### src/rtl/binary_counter_if.sv
// Count-port bundle for binary_counter: direction select in, registered count out.
interface binary_counter_if #(
  parameter int WIDTH = 4
);
  logic             down;
  logic [WIDTH-1:0] q_out;

  modport master (output down, input  q_out);
  modport slave  (input  down, output q_out);
endinterface

### src/rtl/binary_counter.sv
// Free-running WIDTH-bit up/down counter; steps every clk edge, wraps modulo 2^WIDTH.
module binary_counter #(
  parameter int WIDTH = 4
) (
  input  logic            clk,
  input  logic            n_rst,
  binary_counter_if.slave bus
);
  localparam logic [WIDTH-1:0] ONE = WIDTH'(1);

  logic [WIDTH-1:0] count_q;

  // Natural unsigned overflow of the WIDTH-bit register provides the wrap.
  always_ff @(posedge clk or negedge n_rst) begin
    if (!n_rst)
      count_q <= '0;
    else if (bus.down)
      count_q <= count_q - ONE;
    else
      count_q <= count_q + ONE;
  end

  assign bus.q_out = count_q;
endmodule

### src/flat_wrapper.sv
// flat-port wrapper written by rule: the top's interface ports become plain ports
module binary_counter_flat 
#(
  parameter int WIDTH = 4
)
  (clk, n_rst, bus_down, bus_q_out);
  binary_counter_if #(.WIDTH(WIDTH)) bus_i ();
  input  logic clk;
  input  logic n_rst;
  input wire logic [$bits(bus_i.down)-1:0] bus_down;
  output wire logic [$bits(bus_i.q_out)-1:0] bus_q_out;
  assign bus_i.down = bus_down;
  assign bus_q_out = bus_i.q_out;
  binary_counter #(.WIDTH(WIDTH)) u_core (.clk(clk), .n_rst(n_rst), .bus(bus_i));
endmodule
### config.mk
export PLATFORM = asap7
export DESIGN_NAME = binary_counter_flat
export DESIGN_NICKNAME = d
export VERILOG_FILES = /design/src/rtl/binary_counter_if.sv /design/src/rtl/binary_counter.sv /design/src/flat_wrapper.sv
export SDC_FILE = /design/constraint.sdc
export NUM_CORES = 1
export LEC_CHECK = 0
export BUFFER_PORTS_ARGS = -buffer_cell BUFx2_ASAP7_75t_R
export CAP_MARGIN = 30
export CORE_AREA = 1 1 5.1 5.3
export CORNER = TC
export CTS_CLUSTER_DIAMETER = 25
export DETAILED_ROUTE_END_ITERATION = 6
export DIE_AREA = 0 0 6.1 6.3
export PLACE_DENSITY = 0.38
export SKIP_CTS_REPAIR_TIMING = 1
export SLEW_MARGIN = 20
export SYNTH_ARGS = -nofsm -noshare
export SYNTH_HDL_FRONTEND = slang
export SYNTH_SLANG_ARGS = --single-unit
### constraint.sdc
# times in ps, capacitances in fF
create_clock -name clk -period 540 [get_ports clk]
set_clock_uncertainty 15 [all_clocks]
set_input_delay 27 -clock clk [delete_from_list [all_inputs] [get_ports clk]]
set_output_delay 27 -clock clk [all_outputs]
set_load 2 [all_outputs]
==> After elaboration in Yosys (flattened, before gate mapping) <==
Cells that the tools add are included.
{ "totals": {"register_bits": 4, "latch_bits": 0, "ram_bits": 0, "mem_bits_ro": 0, "inputBits": 3, "elab_cells": 4, "mem_count": 0} }
{ "classes": {"n_addsub": 2, "multipliers": 0, "div": 0, "order_cmp": 0, "eq_ne": 0, "shifts": 0, "mux": 1, "n_bitwise": 0, "reduce_logical": 0} }
{ "ops": {"columns": ["cell", "n"], "rows": [
  ["adder 4 x 1 -> 4 bit (second input constant)", 1],
  ["two-way mux 4 bit", 1],
  ["subtractor 4 x 1 -> 4 bit (second input constant)", 1]
]} }

==> Longest topological paths before layout <==
Gate-level depths: netlist of run 1.
{ "depth": {"ltp_word": 2, "ltp_mapped": 4} }

==> Worst setup path after synthesis of run 1 <==
Ideal clock, no wire load.
{ "synth_timing": {"path_type": "register to register", "startpoint": "register u_core.count_q[1] (netlist: u_core.bus.q_out[1])", "endpoint": "register u_core.count_q[2] (netlist: u_core.bus.q_out[2])", "t_arrival_ps": 175.3, "required_time_ps": 506.2, "path_slack_ps": 330.8, "path_stages_with_launch": 4, "cell_sequence": "DFFASRHQNx1 > FAx1 > XNOR2x2 > XNOR2x2"} }
{ "synth_between": {"elab_chain_cells": 2, "elab_cells_between_ends": 3, "classes_between": "2 x add/sub; 1 x mux"} }
{ "synth_rtl": {"columns": ["element", "line", "rtl"], "rows": [
  ["start, declared", "binary_counter.sv:11", "logic [WIDTH-1:0] count_q;"],
  ["start signal, assigned", "binary_counter.sv:18", "count_q <= count_q - ONE;"],
  ["start signal, assigned", "binary_counter.sv:20", "count_q <= count_q + ONE;"],
  ["adder 4 x 1 -> 4 bit or subtractor 4 x 1 -> 4 bit (tied branches)", "binary_counter.sv:20, binary_counter.sv:18", null],
  ["two-way mux 4 bit (*)", "binary_counter.sv:17", "else if (bus.down)"]
]} }
Mark *: on every way between the ends. The rest lies on a longest branch, timed or not.

==> Worst setup path after layout of run 1 <==
Ends and elaborated chain as after synthesis.

==> qor.csv, run 1 <==
stage;metric;value;unit
route;TritonRoute pass-1 iters;3;
finish;most common cell after layout, fill and taps aside;BUFx2;
finish;Multi-input gate area;1.08;µm²
sta;final setup fails;0;
clock_tree;total CTS buffers;3;
worst_setup_path;Critical-path top delay cell;DFFASRHQNx1;
sta;Final TNS setup;0;ps
sta;fin crit share;0.402;
finish;max reg flops;4;
sta;Tmin final;217;ps
floorplan;Die Ht;6.30;µm
finish;Post-layout nets;38;
worst_setup_path;WS Path Type;reg -> reg;
finish;diode count;0;
flow_run;max cap viols;0;
finish;Register Area;1.52;µm²
placed_design;Port Buf Inserts;6;
floorplan;Top Ports;7;
power;Clk pwr share;0.195;
sta;final count of hold timing violations;0;
global_routing;vias in the first global route;201;
synthesis;sequential area share after synthesis;0.531;
worst_setup_path;worst path required time;541;ps
placed_design;post-place setup slack;324;ps
finish;most frequent cells in the layout;BUFx2 (11), INVx1 (5), DFFASRHQNx1 (4), TIEHIx1 (4);
floorplan;core area;16.4;µm²
finish;Non-Filler Instances;62;
worst_setup_path;CP peak stage delay;77;ps
worst_setup_path;WP data arrival;218;ps
worst_hold_path;HP Class;in -> async;
finish;post-layout util;0.284;
worst_setup_path;FF-to-FF End;u_core.bus.q_out[2]$_DFF_PN0_;
power;NetSw;0.0000159;W
clock_tree;Clk pin slew, worst setup/hold paths;10;ps
worst_setup_path;Setup crit end kind;register;
power;combinational power share;0.399;
placed_design;placed cell count;57;
worst_setup_path;CP Launch Type;register;
synthesis;Post-Syn Instances;18;
global_routing;grt ovf;0;
floorplan;area of the die;38.4;µm²
clock_tree;Worst-Skew Late Latency;35;ps
finish;Area growth syn-to-layout;63.2;%
sta;Max transition margin;0.819;
status;outcome;complete, no violations;
floorplan;starting density of the core;0.174;
global_routing;first-pass GRT wire length;86;µm
finish;fillcell total;86;
global_routing;GRT Util Overall;0.0196;
global_routing;largest net degree at the start of global routing;6;
synthesis;Post-Syn Area;2.86;µm²
power;Reg power frac;0.405;
route;Iter 0 DRT Violations;4;
sta;Final Max Tran Viols;0;
worst_setup_path;worst reg-to-reg setup slack;323;ps
sta;Final WS setup;323;ps
power;Internal;0.0000307;W
placed_design;gp weighted congestion;0.457;
placed_design;hpwl dp;41.6;µm
worst_setup_path;worst path cell trace;FAx1 > XNOR2x2 > XNOR2x2;
power;Power Total;0.0000466;W
synthesis;yosys warns;1;
floorplan;overall die width;6.10;µm
sta;RSZ-0062 raised after global routing;false;
worst_setup_path;worst-path fanout max;4;
clock_tree;H-tree depth;1;
power;Max rail drop VDD;1.64;mV
power;Leak;2.49;nW
synthesis;Yosys cell types;9;
worst_setup_path;Worst Setup SP;u_core.bus.q_out[1]$_DFF_PN0_;
worst_setup_path;Reg2Reg Launch Point;u_core.bus.q_out[1]$_DFF_PN0_;
route;DR WL/cell;0.758;µm
route;Final ANT Viol Nets;0;
synthesis;Syn Area/Cell;0.159;µm²
sta;fmax;4610;MHz
route;DR vias;184;
floorplan;Cell Rows;15;
clock_tree;deepest clock path buffer count;2;
finish;layout cell share with drive strength beyond 1;0.438;
worst_setup_path;FF-to-FF path depth;3;
route;final WL;47;µm
clock_tree;root buf cell;BUFx2;
power;switch share;0.341;
power;Pwr Density;9990;mW/mm²
sta;Tightest Pin Transition;58.1;ps
clock_tree;CTS Sinks;4;
synthesis;number of synthesized register bits;4;
route;drt drc;0;
worst_setup_path;Top cell by count, worst path;XNOR2x2;
clock_tree;CTS tree;built;
route;Vias/cell;2.97;
layer usage:
layer  wire length, µm  global-route usage  vias to the layer above
M1                   -                   -                       71
M2                  20              0.0391                       97
M3                  17              0.0252                       11
M4                   4             0.00917                        5
M5                   4              0.0272                        0
M6                   0                   0                        0
M7                   0                   0                        -
cell usage after synthesis:
library cell | count | area share
AND4x1 | 1 | 0.036
AO21x2 | 1 | 0.036
DFFASRHQNx1 | 4 | 0.53
FAx1 | 1 | 0.071
INVx1 | 5 | 0.077
NOR2x1 | 2 | 0.061
TIEHIx1 | 1 | 0.015
XNOR2x1 | 1 | 0.061
XNOR2x2 | 2 | 0.11
stage by stage:
| step | instance area (µm²) | hold WS, ps |
|---|---|---|
| finish | 4.67 | 0.229 |
| global route | 4.67 | 0.0333 |
| CTS | 4.52 | -30.8 |
| detailed placement | 4.30 | 7.25 |
| global placement | 4.30 | 7.20 |
| floorplan | 2.99 | -9.16 |
worst max path at each step:
stage | to | slack (ps) | cells past startpoint
2_1_floorplan | u_core.bus.q_out[2]$_DFF_PN0_ | 331 | 3
3_3_place_gp | u_core.bus.q_out[2]$_DFF_PN0_ | 325 | 3
3_5_place_dp | u_core.bus.q_out[2]$_DFF_PN0_ | 324 | 3
4_1_cts | u_core.bus.q_out[2]$_DFF_PN0_ | 323 | 3
5_1_grt | u_core.bus.q_out[2]$_DFF_PN0_ | 319 | 3
6_report | u_core.bus.q_out[2]$_DFF_PN0_ | 323 | 3
critical path, delay by kind of cell, from the launching register on:
family	cells	cell delay [ps]
xor+xnor	2	70
fa+ha+maj	1	37
flops	1	77
kinds of logic after synthesis:
logic type / Yosys count / share of synthesized area
fa+ha+maj: 1 / 0.0714
flops: 4 / 0.531
compound gates: 1 / 0.0357
xor+xnor: 3 / 0.173
buf+inv: 5 / 0.0765
other cells: 1 / 0.0153
simple gates: 3 / 0.0969
layout make-up:
type,instances,area share
well taps,30,0.188
repair buffers,8,0.125
tie cells,4,0.0375
flip-flops and latches,4,0.325
multi-input cells,8,0.231
clock buffers,3,0.0469
inverters,5,0.0469
power by group through the flow:
stage / registers [W] / logic, W / clock network, W
finish: 0.0000189 / 0.0000186 / 0.00000910
global route: 0.0000194 / 0.0000195 / 0.00000989
CTS: 0.0000190 / 0.0000187 / 0.00000925
detailed placement: 0.0000193 / 0.0000186 / 0
global placement: 0.0000191 / 0.0000186 / 0
floorplan: 0.0000186 / 0.0000136 / 0
Note: power is estimated with default switching activity, not from simulation.
==> run 2: changes to the inputs <==
==> constraint.sdc (replaced) <==
# times in ps, capacitances in fF
create_clock -name clk -period 215 [get_ports clk]
set_clock_uncertainty 15 [all_clocks]
set_input_delay 10.75 -clock clk [delete_from_list [all_inputs] [get_ports clk]]
set_output_delay 10.75 -clock clk [all_outputs]
set_load 2 [all_outputs]
==> run 2 against run 1 <==
  * Via count is 9.8% higher
  * Core utilization is 1.5 points higher
  * Total power grew to 2.6 times the previous value
  * Critical path type unchanged
==> qor.csv, run 2 (synthesized netlist as in run 1, its figures left out) <==
stage;metric;value;unit
status;outcome;complete, no violations;
sta;final count of hold timing violations;0;
sta;RSZ-0062 raised after global routing;false;
power;Pwr Density;24700;mW/mm²
clock_tree;CTS tree;built;
clock_tree;Clk pin slew, worst setup/hold paths;10;ps
finish;post-layout util;0.300;
clock_tree;H-tree depth;1;
worst_setup_path;Setup crit end kind;register;
sta;fin crit share;0.960;
clock_tree;CTS Sinks;4;
floorplan;overall die width;6.10;µm
route;DR WL M3;19;µm
route;M4 wire len;6;µm
flow_run;max cap viols;0;
finish;most common cell after layout, fill and taps aside;BUFx2;
worst_setup_path;WP data arrival;207;ps
placed_design;hpwl dp;41.9;µm
sta;final setup fails;0;
worst_setup_path;Critical-path top delay cell;DFFASRHQNx1;
worst_setup_path;worst path required time;216;ps
route;uppermost layer routed;M5;
clock_tree;Worst-Skew Late Latency;34;ps
placed_design;Port Buf Inserts;6;
floorplan;starting density of the core;0.174;
finish;diode count;0;
floorplan;Top Ports;7;
finish;Area growth syn-to-layout;71.9;%
worst_setup_path;worst-path fanout max;3;
global_routing;GRT Util Overall;0.0187;
sta;Final TNS setup;0;ps
placed_design;placed cell count;59;
route;TritonRoute pass-1 iters;1;
sta;Tmin final;206;ps
worst_setup_path;worst path cell trace;FAx1 > XNOR2x2 > XNOR2x2;
global_routing;largest net degree at the start of global routing;5;
global_routing;grt ovf;0;
sta;Final Max Tran Viols;0;
clock_tree;deepest clock path buffer count;2;
finish;Non-Filler Instances;65;
finish;Post-layout nets;41;
worst_setup_path;worst reg-to-reg setup slack;9;ps
worst_setup_path;WS Path Type;reg -> reg;
route;DR vias;202;
floorplan;Die Ht;6.30;µm
placed_design;gp weighted congestion;0.457;
floorplan;Cell Rows;15;
route;Iter 0 DRT Violations;0;
worst_setup_path;CP Launch Type;register;
global_routing;vias in the first global route;192;
route;DR WL/cell;0.769;µm
sta;Final WS setup;8.68;ps
worst_setup_path;CP delay by family, top;flip-flops;
sta;fmax;4850;MHz
route;final WL;50;µm
finish;layout cell share with drive strength beyond 1;0.486;
route;Final ANT Viol Nets;0;
global_routing;first-pass GRT wire length;81;µm
finish;max reg flops;4;
floorplan;core area;16.4;µm²
power;Max rail drop VDD;3.72;mV
clock_tree;total CTS buffers;3;
power;Power Total;0.000122;W
worst_setup_path;CP peak stage delay;71;ps
worst_hold_path;HP Class;in -> reg;
floorplan;area of the die;38.4;µm²
placed_design;post-place setup slack;10.3;ps
sta;Max transition margin;0.854;
worst_setup_path;Top cell by count, worst path;XNOR2x2;
sta;Tightest Pin Transition;46.6;ps
finish;fillcell total;91;
worst_setup_path;worst path bufs/invs;0;
finish;most frequent cells in the layout;BUFx2 (12), INVx1 (5), DFFASRHQNx1 (4), TIEHIx1 (4);
route;drt drc;0;
route;Vias/cell;3.11;
power;Leak;2.86;nW
clock_tree;root buf cell;BUFx2;
route;WL M2;19;µm
run 2: per-stage QoR:
step,area [µm²],hold WS [ps]
after floorplan,2.99,-25.4
after global placement,4.48,-9.19
after detailed placement,4.48,-9.11
after CTS,4.69,-46.6
after global routing,4.91,0.200
final,4.91,0.194
run 2: final timing paths:
path	from	depth (start not counted)	end
min in group asynchronous	n_rst	4	u_core.bus.q_out[3]$_DFF_PN0_
setup reg to reg	u_core.bus.q_out[0]$_DFF_PN0_	3	u_core.bus.q_out[2]$_DFF_PN0_
hold reg to reg	u_core.bus.q_out[3]$_DFF_PN0_	1	u_core.bus.q_out[3]$_DFF_PN0_
hold / removal	bus_down	3	u_core.bus.q_out[1]$_DFF_PN0_
max in group asynchronous	n_rst	4	u_core.bus.q_out[2]$_DFF_PN0_
setup / recovery	u_core.bus.q_out[0]$_DFF_PN0_	3	u_core.bus.q_out[2]$_DFF_PN0_
run 2: final cells by class:
cell class / instances / area [µm²] / share of cell area
Sequential cell: 4 / 1.52 / 0.309
Multi-Input combinational cell: 8 / 1.08 / 0.220
Tap cell: 30 / 0.875 / 0.178
Timing Repair Buffer: 11 / 0.831 / 0.169
Clock buffer: 3 / 0.219 / 0.0445
Inverter: 5 / 0.219 / 0.0445
Tie cell: 4 / 0.175 / 0.0356
run 2: worst reg2reg max path: stages (launching register included):
cell,delay [ps]
DFFASRHQNx1,71
FAx1,32
XNOR2x2,41
XNOR2x2,29
run 2: per-layer routing:
metal	up-vias	global-route usage
M7	-	0
M1	78	-
M6	0	0
M4	5	0.0149
M5	0	0.0196
M2	110	0.0328
M3	9	0.0277
run 2: power by group:
group / switching (W) / leakage [nW] / internal [W] / total, W
registers: 0.00000983 / 0.761 / 0.0000356 / 0.0000454
logic: 0.0000225 / 1.90 / 0.0000312 / 0.0000537
clock network: 0.00000839 / 0.205 / 0.0000140 / 0.0000224
==> run 3: changes to the inputs <==
==> constraint.sdc (replaced) <==
# times in ps, capacitances in fF
create_clock -name clk -period 210 [get_ports clk]
set_clock_uncertainty 15 [all_clocks]
set_input_delay 10.5 -clock clk [delete_from_list [all_inputs] [get_ports clk]]
set_output_delay 10.5 -clock clk [all_outputs]
set_load 2 [all_outputs]
==> run 3 against run 2 <==
  * Total power up 2.5%
  * Worst hold slack worse by 0.16 ps
  * Critical endpoint unchanged
  * Combinational power increased by 3%
  * First-iteration DRC count is the same
  * Largest cell class unchanged
  * Via count rose by 0.50%
  * Worst setup slack got worse by 3.7 ps
  * Fmax increased by 0.61%
  * Die area unchanged
  * Highest routed layer unchanged
==> qor.csv, run 3 (synthesized netlist as in run 1, its figures left out) <==
stage;metric;value;unit
flow_run;max cap viols;0;
placed_design;Port Buf Inserts;6;
worst_setup_path;worst path cell trace;FAx1 > XNOR2x2 > XNOR2x2;
floorplan;Die Ht;6.30;µm
placed_design;gp weighted congestion;0.457;
clock_tree;Clk pin slew, worst setup/hold paths;10;ps
status;outcome;complete, no violations;
sta;Tightest Pin Transition;46.5;ps
clock_tree;deepest clock path buffer count;2;
sta;Max transition margin;0.855;
sta;fin crit share;0.976;
worst_setup_path;Top cell by count, worst path;XNOR2x2;
floorplan;Top Ports;7;
clock_tree;Worst-Skew Late Latency;34;ps
finish;Post-layout nets;41;
sta;Tmin final;205;ps
worst_setup_path;worst-path fanout max;3;
clock_tree;total CTS buffers;3;
floorplan;core area;16.4;µm²
power;Leak;2.86;nW
route;Final ANT Viol Nets;0;
clock_tree;H-tree depth;1;
sta;RSZ-0062 raised after global routing;false;
floorplan;starting density of the core;0.174;
worst_setup_path;Setup crit end kind;register;
worst_setup_path;Critical-path top delay cell;DFFASRHQNx1;
finish;Area growth syn-to-layout;71.9;%
route;uppermost layer routed;M5;
clock_tree;CTS tree;built;
route;Vias/cell;3.12;
global_routing;grt ovf;0;
worst_setup_path;worst path required time;211;ps
global_routing;first-pass GRT wire length;81;µm
global_routing;largest net degree at the start of global routing;5;
route;DR vias;203;
finish;max reg flops;4;
route;final WL;51;µm
finish;most frequent cells in the layout;BUFx2 (12), INVx1 (5), DFFASRHQNx1 (4), TIEHIx1 (4);
route;TritonRoute pass-1 iters;1;
floorplan;overall die width;6.10;µm
sta;final count of hold timing violations;0;
finish;layout cell share with drive strength beyond 1;0.486;
power;Pwr Density;25300;mW/mm²
route;WL M2;19;µm
placed_design;Post-Place Cell Area;4.48;µm²
worst_setup_path;WS Path Type;reg -> reg;
worst_hold_path;HP Class;in -> async;
global_routing;vias in the first global route;192;
worst_setup_path;FF-to-FF path depth;3;
sta;Final TNS setup;0;ps
floorplan;area of the die;38.4;µm²
finish;post-route cell area;4.91;µm²
route;DR WL M3;20;µm
finish;most common cell after layout, fill and taps aside;BUFx2;
sta;fmax;4880;MHz
finish;diode count;0;
clock_tree;root buf cell;BUFx2;
sta;WHS;0.0348;ps
worst_setup_path;CP peak stage delay;70;ps
worst_setup_path;CP Launch Type;register;
global_routing;GRT Util Overall;0.0187;
route;Iter 0 DRT Violations;0;
route;DR WL/cell;0.785;µm
placed_design;hpwl dp;41.9;µm
power;Max rail drop VDD;3.81;mV
worst_setup_path;WP data arrival;206;ps
clock_tree;CTS Sinks;4;
route;drt drc;0;
sta;final setup fails;0;
floorplan;Cell Rows;15;
route;M4 wire len;6;µm
sta;Final Max Tran Viols;0;
-- run 3: cell counts in the layout (fill, tap and decap cells not counted) --
Identical to the previous run, type by type.
-- run 3: worst max-delay path, delay by kind of cell (launching register included) --
kind                       cells  cell delay (ps)
xor gates and xnor gates       2               70
DFF                            1               70
adders and majority gates      1               32
-- run 3: worst paths after layout --
kind,start,endpoint,slack [ps]
worst max-delay path,u_core.bus.q_out[0]$_DFF_PN0_,u_core.bus.q_out[2]$_DFF_PN0_,5
worst min-delay path,n_rst,u_core.bus.q_out[3]$_DFF_PN0_,0.03
max in group asynchronous,n_rst,u_core.bus.q_out[2]$_DFF_PN0_,164
worst max register to register,u_core.bus.q_out[0]$_DFF_PN0_,u_core.bus.q_out[2]$_DFF_PN0_,5
min in group clk,bus_down,u_core.bus.q_out[1]$_DFF_PN0_,3
worst min register to register,u_core.bus.q_out[3]$_DFF_PN0_,u_core.bus.q_out[3]$_DFF_PN0_,44
-- run 3: cell type report --
class / instances / area (µm²)
fillers: 91 / 11.5
flip-flops and latches: 4 / 1.52
multi-input cells: 8 / 1.08
well taps: 30 / 0.875
repair buffers: 11 / 0.831
clock buffers: 3 / 0.219
inverters: 5 / 0.219
tie cells: 4 / 0.175
-- run 3: report_power, final --
part           internal, W  switching, W
combinational    0.0000320     0.0000232
clock            0.0000143    0.00000859
sequential       0.0000364     0.0000100
-- run 3: through the flow --
stage               utilization  setup WS, ps  std cells  power [W]
floorplan                     -         0.837         21  0.0000829
global placement          0.273          6.58         59   0.000101
detailed placement        0.273          5.31         59   0.000102
CTS                       0.286          2.80         62   0.000125
global route              0.300         0.366         65   0.000129
finish                    0.300          4.94         65   0.000125
-- run 3: metal layers --
layer | vias to the layer above | track usage
M7 | - | 0
M6 | 0 | 0
M5 | 0 | 0.0196
M4 | 5 | 0.0149
M3 | 9 | 0.0277
M2 | 111 | 0.0328
M1 | 78 | -
